File: src/rtl/round_controller.sv
// Match sequencer for the two-player fighter: countdown, fight, round-end and match-end phases.
// Optional build macro PAUSE_EN enables the pause freeze; without it the pause port is ignored.
module round_controller #(
  parameter int unsigned ROUND_TIME      = 8,
  parameter int unsigned COUNTDOWN_TICKS = 3,
  parameter int unsigned WINS_TO_MATCH   = 2,
  parameter int unsigned MAX_ROUNDS      = 5,
  localparam int unsigned TW = $clog2(ROUND_TIME + 1)
) (
  input  logic          clk,
  input  logic          rst,
  input  logic          start,
  input  logic          tick,
  input  logic [5:0]    left_player_input_in,
  input  logic [5:0]    right_player_input_in,
  input  logic [1:0]    left_player_health,
  input  logic [1:0]    right_player_health,
  input  logic          pause,
  output logic          player_rst_n,
  output logic          action_valid,
  output logic [5:0]    left_player_cmd,
  output logic [5:0]    right_player_cmd,
  output logic [2:0]    state,
  output logic [TW-1:0] round_timer,
  output logic [2:0]    round_num,
  output logic [1:0]    left_score,
  output logic [1:0]    right_score,
  output logic [1:0]    round_winner,
  output logic [1:0]    match_winner,
  output logic          match_over
);

  localparam int unsigned CW = $clog2(COUNTDOWN_TICKS + 1);

  localparam logic [2:0] IDLE      = 3'd0;
  localparam logic [2:0] COUNTDOWN = 3'd1;
  localparam logic [2:0] FIGHT     = 3'd2;
  localparam logic [2:0] ROUND_END = 3'd3;
  localparam logic [2:0] MATCH_END = 3'd4;

  localparam logic [5:0] WAIT_CMD = 6'b001000;

  logic [CW-1:0] cd, cd_nxt;
  logic [2:0]    state_nxt;
  logic [TW-1:0] round_timer_nxt;
  logic [2:0]    round_num_nxt;
  logic [1:0]    left_score_nxt, right_score_nxt;
  logic [1:0]    round_winner_nxt, match_winner_nxt;
  logic          match_over_nxt, action_valid_nxt, player_rst_n_nxt;
  logic [5:0]    left_cmd_nxt, right_cmd_nxt;
  logic [1:0]    fight_win;
  logic          left_dead, right_dead, freeze, game_tick;

  // Freeze only suppresses ticks; KO detection keeps running underneath.
`ifdef PAUSE_EN
  assign freeze = pause && ((state == COUNTDOWN) || (state == FIGHT));
`else
  logic unused_pause;
  assign unused_pause = pause;
  assign freeze       = 1'b0;
`endif

  assign game_tick  = tick && !freeze;
  assign left_dead  = (left_player_health == 2'd0);
  assign right_dead = (right_player_health == 2'd0);

  always_ff @(posedge clk) begin
    if (rst) begin
      state            <= IDLE;
      cd               <= '0;
      round_timer      <= '0;
      round_num        <= '0;
      left_score       <= '0;
      right_score      <= '0;
      round_winner     <= 2'b00;
      match_winner     <= 2'b00;
      match_over       <= 1'b0;
      action_valid     <= 1'b0;
      left_player_cmd  <= WAIT_CMD;
      right_player_cmd <= WAIT_CMD;
      player_rst_n     <= 1'b0;
    end else begin
      state            <= state_nxt;
      cd               <= cd_nxt;
      round_timer      <= round_timer_nxt;
      round_num        <= round_num_nxt;
      left_score       <= left_score_nxt;
      right_score      <= right_score_nxt;
      round_winner     <= round_winner_nxt;
      match_winner     <= match_winner_nxt;
      match_over       <= match_over_nxt;
      action_valid     <= action_valid_nxt;
      left_player_cmd  <= left_cmd_nxt;
      right_player_cmd <= right_cmd_nxt;
      player_rst_n     <= player_rst_n_nxt;
    end
  end

  always_comb begin
    state_nxt        = state;
    cd_nxt           = cd;
    round_timer_nxt  = round_timer;
    round_num_nxt    = round_num;
    left_score_nxt   = left_score;
    right_score_nxt  = right_score;
    round_winner_nxt = round_winner;
    match_winner_nxt = match_winner;
    match_over_nxt   = match_over;
    action_valid_nxt = 1'b0;
    player_rst_n_nxt = 1'b1;
    left_cmd_nxt     = WAIT_CMD;
    right_cmd_nxt    = WAIT_CMD;
    fight_win        = 2'b00;

    case (state)
      IDLE, MATCH_END: begin
        if (start) begin
          state_nxt        = COUNTDOWN;
          cd_nxt           = CW'(COUNTDOWN_TICKS);
          round_num_nxt    = 3'd1;
          left_score_nxt   = 2'd0;
          right_score_nxt  = 2'd0;
          round_winner_nxt = 2'b00;
          match_winner_nxt = 2'b00;
          match_over_nxt   = 1'b0;
          player_rst_n_nxt = 1'b0;
        end
      end

      COUNTDOWN: begin
        if (game_tick) begin
          cd_nxt = cd - CW'(1);
          if (cd == CW'(1)) begin
            state_nxt       = FIGHT;
            round_timer_nxt = TW'(ROUND_TIME);
          end
        end
      end

      FIGHT: begin
        if (left_dead || right_dead) begin
          state_nxt = ROUND_END;
          fight_win = {left_dead, right_dead};
        end else if (round_timer == '0) begin
          state_nxt = ROUND_END;
          if (left_player_health > right_player_health)      fight_win = 2'b01;
          else if (right_player_health > left_player_health) fight_win = 2'b10;
          else                                               fight_win = 2'b11;
        end else if (game_tick) begin
          action_valid_nxt = 1'b1;
          round_timer_nxt  = round_timer - TW'(1);
          left_cmd_nxt     = $onehot(left_player_input_in)  ? left_player_input_in  : WAIT_CMD;
          right_cmd_nxt    = $onehot(right_player_input_in) ? right_player_input_in : WAIT_CMD;
        end
        // Scores move only on the FIGHT->ROUND_END edge and saturate at the match target.
        if (state_nxt == ROUND_END) begin
          round_winner_nxt = fight_win;
          if (fight_win == 2'b01 && left_score != 2'(WINS_TO_MATCH))
            left_score_nxt = left_score + 2'd1;
          if (fight_win == 2'b10 && right_score != 2'(WINS_TO_MATCH))
            right_score_nxt = right_score + 2'd1;
        end
      end

      ROUND_END: begin
        if (tick) begin
          if (left_score == 2'(WINS_TO_MATCH) || right_score == 2'(WINS_TO_MATCH) ||
              round_num == 3'(MAX_ROUNDS)) begin
            state_nxt      = MATCH_END;
            match_over_nxt = 1'b1;
            if (left_score > right_score)      match_winner_nxt = 2'b01;
            else if (right_score > left_score) match_winner_nxt = 2'b10;
            else                               match_winner_nxt = 2'b11;
          end else begin
            state_nxt        = COUNTDOWN;
            cd_nxt           = CW'(COUNTDOWN_TICKS);
            round_num_nxt    = round_num + 3'd1;
            round_winner_nxt = 2'b00;
            player_rst_n_nxt = 1'b0;
          end
        end
      end

      default: state_nxt = IDLE;
    endcase
  end

endmodule

File: config.mk
export PLATFORM = ihp-sg13g2
export DESIGN_NAME = round_controller
export DESIGN_NICKNAME = d
export VERILOG_FILES = /design/src/rtl/round_controller.sv
export SDC_FILE = /design/constraint.sdc
export NUM_CORES = 1
export LEC_CHECK = 0
export ABC_CLOCK_PERIOD_IN_PS = 1600
export BUFFER_PORTS_ARGS = -buffer_cell sg13g2_buf_2
export CAP_MARGIN = 10
export CORE_ASPECT_RATIO = 1.4
export CORE_MARGIN = 20
export CORE_UTILIZATION = 40
export CTS_CLUSTER_SIZE = 5
export DETAILED_ROUTE_END_ITERATION = 12
export PLACE_DENSITY_LB_ADDON = 0.05
export SYNTH_ARGS = -nofsm -noshare
export SYNTH_HDL_FRONTEND = slang
export SYNTH_SLANG_ARGS = --single-unit
File: constraint.sdc
create_clock -name clk -period 1.6 [get_ports clk]
set_input_delay 0.16 -clock clk [delete_from_list [all_inputs] [get_ports clk]]
set_output_delay 0.16 -clock clk [all_outputs]
set_load 0.005 [all_outputs]
==> results.cfg, run 1 <==
[outcome]
outcome = complete, no violations

[sta]
rsz0062_at_grt = false
post-route-period-util = 0.823
clock_skew_ns = 0.00414
timing.fmax_ghz = 0.759
tightest_slew_ns = 0.372
totalNegativeSetupSlack_ns = 0
setup_viol = 0
hold_viol = 0
hold_slack_ns = 0.0725
report.final.slew_viol_count = 0
drv_fanout = 0
min_period_ns = 1.32
worst_slew_margin_rel = 0.852

[grt]
antenna_found_initial = 0
overflow = 0
grt_pass1_wl_um = 11500
grt_max_degree = 9
grt_pass1_vias = 1857
track_usage = 0.0572

[die]
die-width_um = 121
row_count = 29
die_area_um2 = 18500
ios = 54
die_y_um = 153
core_area_um2 = 8840
initial_core_util = 0.414
tap_cells = 0

[setup_path]
r2r_slack_ns = 0.28
cp_max_fo = 7
r2r_end = round_timer[3]
cp.required_ns = 1.71
start_kind = flip-flop
r2r_cells = 5
critPathArrivalTime_ns = 1.43
path_class = reg -> reg
r2r_start = round_timer[1]
cp-end-kind = flip-flop

[detailed_routing]
wl_metal2_um = 4210
metal3_length_um = 2860
drt_pass1_iterations = 4
drcViolationCount = 0
wl_metal4_um = 60
ant_nets = 0
wl_per_cell_um = 21.0
first_iter_violations = 91
wl_um = 7130
dr_total_vias = 1768
via_per_inst = 5.20
highest_layer = Metal4

[placed_design]
io_buffers = 52
dp_hpwl_um = 5740
place_congestion = 0.511

[cells_and_area]
drive_above_1_share = 0.200
utilization = 0.516
antenna_cells = 0
seqCellArea_um2 = 1710
fillers = 546
nNetsFinal = 358
syn2layout_area_growth_pct = 24.7
multi_input_comb_area_um2 = 1830

[logic_synthesis]
ys_seq_area_frac = 0.469
synth_top_flop_cell = dfrbpq_1
synth_area_um2 = 3660
netlist_instances = 234
ys_ff_latch = 35
yosysWarnings = 1
ys_types = 31
avgSynthCellArea_um2 = 15.6

[power]
power_density_nw_per_um2 = 452
leakagePower_nw = 280
irDropWorstVdd_uv = 9480

[cts]
cts-buffers-inserted = 9
cts_setup_buffers = 0
clk_pin_slew_ns = 0.04
clock_sinks = 35
ctsHtreeMaxLevel = 3
tritoncts = done
clk_path_buf_depth = 2
cts-root-buf = buf_4
insertion_delay_ns = 0.23
hold_buffers = 0
cts_resized = 0

[worst_hold_path]
hold_start = right_player_input_in[0]
holdPathEnd = right_player_cmd[1]
holdPathStages = 2
worstHoldPathType = in -> reg

[job]
max-cap-violations = 0
==> synth_stat cells, types with 4 or more instances <==
master / number / area share
a21oi_1: 19 / 0.047
nor2b_1: 12 / 0.030
or2_1: 7 / 0.017
inv_1: 13 / 0.019
a21o_1: 8 / 0.028
nand3_1: 9 / 0.022
nand2_1: 20 / 0.040
o21ai_1: 9 / 0.022
mux2_1: 6 / 0.030
nand2b_1: 10 / 0.025
nor2_1: 22 / 0.044
nand3b_1: 5 / 0.017
a221oi_1: 7 / 0.028
dfrbpq_1: 35 / 0.47
and2_1: 14 / 0.035
nor3_1: 12 / 0.030
nor3_2: 4 / 0.018
==> report_power, final <==
group / total [W] / internal (W) / switching [W]
combinational: 0.000350 / 0.000158 / 0.000193
clock: 0.000426 / 0.000215 / 0.000211
sequential: 0.00128 / 0.00125 / 0.0000370
==> how the worst max path moves through the flow <==
stage	cells past startpoint	endpoint	from
floorplan	5	round_timer[3]	round_timer[0]
global placement	5	round_timer[2]	round_timer[1]
detailed placement	5	round_timer[2]	round_timer[1]
CTS	5	round_timer[2]	round_timer[1]
global route	5	round_timer[2]	round_timer[1]
finish	5	round_timer[3]	round_timer[1]
==> layout by cell type, fill, tap and decap left out, types with 10 or more instances in the layout <==
master and instances:
nor3_1 12, nand2b_1 10, and2_1 14, a21oi_1 19, buf_2 52, tiehi 35, nand2_1 20, nor2_1 22
nor2b_1 12, dfrbpq_1 35, inv_1 18
==> worst max-delay path: stages, from the launching register on <==
cell and delay, ns:
dfrbpq_1 0.24, nor4_2 0.11, or3_1 0.21, a221oi_1 0.35, and4_1 0.25, nor3_2 0.04
==> per-layer routing <==
| layer | track usage | vias up |
|---|---|---|
| Metal5 | 0 | - |
| Metal3 | 0.0821 | 12 |
| Metal4 | 0 | 0 |
| Metal1 | - | 1021 |
| Metal2 | 0.154 | 735 |
==> sequential cells by signal, indices dropped and copies added, names as in the netlist, 2 cells and up <==
name / cells
left_score: 2
state: 3
left_player_cmd: 6
right_score: 2
right_player_cmd: 6
round_timer: 4
round_winner: 2
round_num: 3
match_winner: 2
cd: 2
==> cells by family after synthesis <==
kind of cell	after synthesis	share of synthesized area
AOI/OAI and AO/OA	46	0.134
and+or+nand+nor	127	0.322
buffers and inverters	15	0.0278
muxes	6	0.0298
xor gates and xnor gates	4	0.0159
DFF	35	0.469
other	1	0.00199
==> metrics by stage <==
| stage | instances | power [W] | cell area, um^2 | setup slack [ns] |
|---|---|---|---|---|
| 2_1_floorplan | 268 | 0.00152 | 3900 | 0.451 |
| 3_3_place_gp | 326 | 0.00164 | 4400 | 0.336 |
| 3_5_place_dp | 326 | 0.00165 | 4400 | 0.306 |
| 4_1_cts | 340 | 0.00208 | 4560 | 0.286 |
| 5_1_grt | 340 | 0.00217 | 4560 | 0.189 |
| 6_report | 340 | 0.00206 | 4560 | 0.283 |
==> layout make-up <==
class | instances | share of cell area
tie | 35 | 0.0557
sequential | 35 | 0.376
timing repair buffer | 60 | 0.116
clock buffer | 9 | 0.0287
inverter | 13 | 0.0155
multi-input combinational | 183 | 0.402
clock inverter | 5 | 0.00597
(Power assumes the default switching activity.)
==> inputs of run 2 (changes only) <==
ABC_CLOCK_PERIOD_IN_PS = 1200   (was 1600)
clock period = 1.2 ns   (was 1.6 ns; I/O delays follow)
==> run 2 against run 1 <==
Utilization increased by 1.9 points. Die area unchanged. Fmax grew 15%. Sequential power is 32% higher. Global-route usage about the same. Register-to-register slack lost 0.23 ns. Clock power rose by 31%. Largest power group unchanged. Highest routed layer unchanged.
==> results.cfg, run 2 (synthesis results as in run 1) <==
[outcome]
outcome = complete, no violations

[setup_path]
cp.required_ns = 1.31
cp_max_fo = 8
cp-end-kind = flip-flop
start_kind = flip-flop
crit_chain = buf_8, nor2b_1, nand2_1, a221oi_1, buf_1, and4_1, nor3_2
critPathMaxStageDelay_ns = 0.20
cp_slowest_cell = dfrbpq_1
critPathArrivalTime_ns = 1.26
cpLargestDelayFamily = simple AND/OR/NAND/NOR gates
cp.buffers_inverters = 2
path_class = reg -> reg

[grt]
grt_pass1_vias = 1857
antenna_found_initial = 0
track_usage = 0.0569
overflow = 0
grt_pass1_wl_um = 11500
grt_max_degree = 9

[die]
die_area_um2 = 18500
die-width_um = 121
row_count = 29
initial_core_util = 0.414
core_area_um2 = 8840
tap_cells = 0
ios = 54
die_y_um = 153

[detailed_routing]
wl_um = 7160
wl_per_cell_um = 19.9
via_per_inst = 5.09
dr_total_vias = 1829
drt_pass1_iterations = 4
first_iter_violations = 87
drcViolationCount = 0
ant_nets = 0

[sta]
post-route-period-util = 0.958
tightest_slew_ns = 0.242
totalNegativeSetupSlack_ns = 0
hold_viol = 0
worst_slew_margin_rel = 0.903
clock_skew_ns = 0.00672
setup_viol = 0
report.final.slew_viol_count = 0
drv_fanout = 0
timing.fmax_ghz = 0.870
hold_slack_ns = 0.0337
min_period_ns = 1.15
rsz0062_at_grt = false
finalWorstSetupSlack_ns = 0.0499

[placed_design]
placed_area_um2 = 4540
dp_hpwl_um = 5850
place_ws_ns = 0.00125
place_congestion = 0.511
io_buffers = 52

[cts]
hold_buffers = 0
ctsHtreeMaxLevel = 3
cts-root-buf = buf_4
tritoncts = done
clock_sinks = 35
cts-buffers-inserted = 9
insertion_delay_ns = 0.23
clk_path_buf_depth = 2
clk_pin_slew_ns = 0.04

[worst_hold_path]
worstHoldPathType = in -> reg

[cells_and_area]
drive_above_1_share = 0.212
design_area_um2 = 4730
nNetsFinal = 377
layout.cells.most_common = buf_2
layout_common_cells = buf_2 (56), dfrbpq_1 (35), tiehi (35)
top_regs = left_player_cmd (6), right_player_cmd (6), round_timer (4)
fillers = 546
utilization = 0.535
syn2layout_area_growth_pct = 29.4
antenna_cells = 0

[job]
max-cap-violations = 0

[power]
leakagePower_nw = 272
power_density_nw_per_um2 = 588
irDropWorstVdd_uv = 6680
[run 2: per-layer routing]
metal / global-route usage / wire length, um / share of wire
Metal2: 0.155 / 4270 / 0.60
Metal3: 0.0805 / 2770 / 0.39
Metal4: 0 / 115 / 0.016
Metal5: 0 / 0 / 0
[run 2: what timing repair did]
action                                  4_1_cts  5_1_grt
resized for setup                             0        6
setup buffers                                 0        3
endpoints found under the setup margin        0       22
endpoints found under the hold margin         0        0
[run 2: per-stage QoR]
step	power, W	instances
global placement	0.00223	342
finish	0.00278	359
CTS	0.00280	356
detailed placement	0.00223	342
global route	0.00293	359
floorplan	0.00203	268
[run 2: report_power, final]
part / switching [W] / internal (W) / total [W]
Combinational: 0.000283 / 0.000247 / 0.000530
Sequential: 0.0000305 / 0.00166 / 0.00169
Clock: 0.000273 / 0.000287 / 0.000560
Total: 0.000587 / 0.00220 / 0.00278
[run 2: final cells by class]
cell class                      instances  area, um^2  area share
Inverter                               13        70.8      0.0150
Timing Repair Buffer                   79         691       0.146
Sequential cell                        35        1710       0.362
Multi-Input combinational cell        183        1840       0.389
Clock buffer                            9         131      0.0276
Tie cell                               35         254      0.0537
Clock inverter                          5        27.2     0.00575
[run 2: final timing paths]
kind / startpoint / to / slack, ns / depth (start not counted)
setup / recovery: state[0] / round_timer[3] / 0.05 / 7
hold / removal: left_player_input_in[0] / left_player_cmd[1] / 0.03 / 2
setup reg to reg: state[0] / round_timer[3] / 0.05 / 7
hold reg to reg: match_winner[1] / match_winner[1] / 0.30 / 2
==> inputs of run 3 (changes only) <==
HOLD_SLACK_MARGIN = 0.12   (was default)
==> run 3 against run 2 <==
Clock-buffer cell count unchanged. Global-route usage up 0.14 points. Critical path type unchanged. Total power up 0.92%. Largest power group unchanged. Largest cell class unchanged. Highest routed layer unchanged. Combinational power up 4.5%. Flip-flop and latch count unchanged. Wire length up 2.2%. Utilization up 2.2 points. Final cell count up 3.3%. Clock power about the same. Fmax down 0.31%. Critical path depth unchanged.
==> results.cfg, run 3 (synthesis results as in run 1) <==
[grt]
track_usage = 0.0583
grt_pass1_wl_um = 11800
grt_max_degree = 9
antenna_found_initial = 0
overflow = 0
grt_pass1_vias = 1903

[setup_path]
cp.required_ns = 1.31
crit_start = state[0]
critPathArrivalTime_ns = 1.26
cp_max_fo = 8
path_class = reg -> reg
cp-end-kind = flip-flop
r2r_cells = 7
start_kind = flip-flop
r2r_start = state[0]

[detailed_routing]
wl_per_cell_um = 19.7
dr_total_vias = 1876
via_per_inst = 5.06
first_iter_violations = 109
drcViolationCount = 0
ant_nets = 0
wl_um = 7320
drt_pass1_iterations = 4

[sta]
drv_fanout = 0
timing.fmax_ghz = 0.867
post-route-period-util = 0.961
worst_slew_margin_rel = 0.903
rsz0062_at_grt = false
setup_viol = 0
totalNegativeSetupSlack_ns = 0
min_period_ns = 1.15
clock_skew_ns = 0.00674
tightest_slew_ns = 0.242
report.final.slew_viol_count = 0
hold_viol = 0

[power]
p_int_w = 0.00222
pwr-share-seq = 0.603
net-switching-power_w = 0.000591
leakagePower_nw = 264
irDropWorstVdd_uv = 5690
power_density_nw_per_um2 = 570
p_sw_frac = 0.211
p_total_w = 0.00281
pwr-share-comb = 0.197
clockPowerShare = 0.200

[cts]
tritoncts = done
cts-root-buf = buf_4
clock_sinks = 35
cts-buffers-inserted = 9
clk_path_buf_depth = 2
ctsHtreeMaxLevel = 3
clk_pin_slew_ns = 0.04
insertion_delay_ns = 0.23

[cells_and_area]
top_regs = left_player_cmd (6), right_player_cmd (6), round_timer (4)
syn2layout_area_growth_pct = 34.7
antenna_cells = 0
nNetsFinal = 389
fillers = 527
layout_common_cells = buf_2 (56), dfrbpq_1 (35), tiehi (35)
drive_above_1_share = 0.205
layout.cells.most_common = buf_2

[die]
initial_core_util = 0.414
row_count = 29
die_area_um2 = 18500
tap_cells = 0
core_area_um2 = 8840
ios = 54
die-width_um = 121
die_y_um = 153

[worst_hold_path]
hold_start = right_player_health[1]
holdPathStages = 3
worstHoldPathType = in -> reg

[placed_design]
place_congestion = 0.511
dp_hpwl_um = 5850
io_buffers = 52

[job]
max-cap-violations = 0

[outcome]
outcome = complete, no violations
run 3: power groups by stage:
stage               combinational [W]  sequential [W]  clock [W]
finish                       0.000554         0.00169   0.000561
detailed placement           0.000520         0.00171          0
global placement             0.000519         0.00171          0
floorplan                    0.000301         0.00172          0
CTS                          0.000546         0.00169   0.000586
global route                 0.000621         0.00170   0.000640
run 3: final cells by class:
type | instances | area, um^2 | area share
inverters | 13 | 70.8 | 0.0144
tie cells | 35 | 254 | 0.0516
clock inverters | 5 | 27.2 | 0.00552
multi-input cells | 183 | 1840 | 0.374
repair buffers | 91 | 887 | 0.180
clock buffers | 9 | 131 | 0.0265
flip-flops and latches | 35 | 1710 | 0.348
run 3: metal layers:
layer | GRT usage | share of wire | routed length (um)
Metal2 | 0.163 | 0.61 | 4450
Metal3 | 0.0787 | 0.38 | 2750
Metal4 | 0 | 0.017 | 121
Metal5 | 0 | 0 | 0
run 3: per-stage QoR:
step	hold WS (ns)	setup slack [ns]	area [um^2]	util	instances
CTS	0.146	0.0137	4890	0.553	368
finish	0.162	0.0463	4930	0.557	371
floorplan	0.178	0.0514	3900	-	268
global placement	0.265	0.0429	4540	0.513	342
global route	0.153	0.00211	4930	0.557	371
detailed placement	0.266	0.00125	4540	0.513	342
run 3: timing repair:
item                       CTS  global route
setup buffers                0             3
hold buffers                12             0
setup endpoints to repair    0            22
resized for setup            0             6
hold endpoints to repair    12             0
run 3: final timing paths:
kind,to,slack (ns)
hold / removal,round_winner[0],0.16
setup reg to reg,round_timer[3],0.05
hold reg to reg,match_winner[1],0.30
setup / recovery,round_timer[3],0.05
run 3: critical path, cell delays in order, from the launching register on:
cell and delay (ns):
dfrbpq_1 0.20, buf_8 0.09, nor2b_1 0.14, nand2_1 0.08, a221oi_1 0.13, buf_1 0.16, and4_1 0.19, nor3_2 0.05
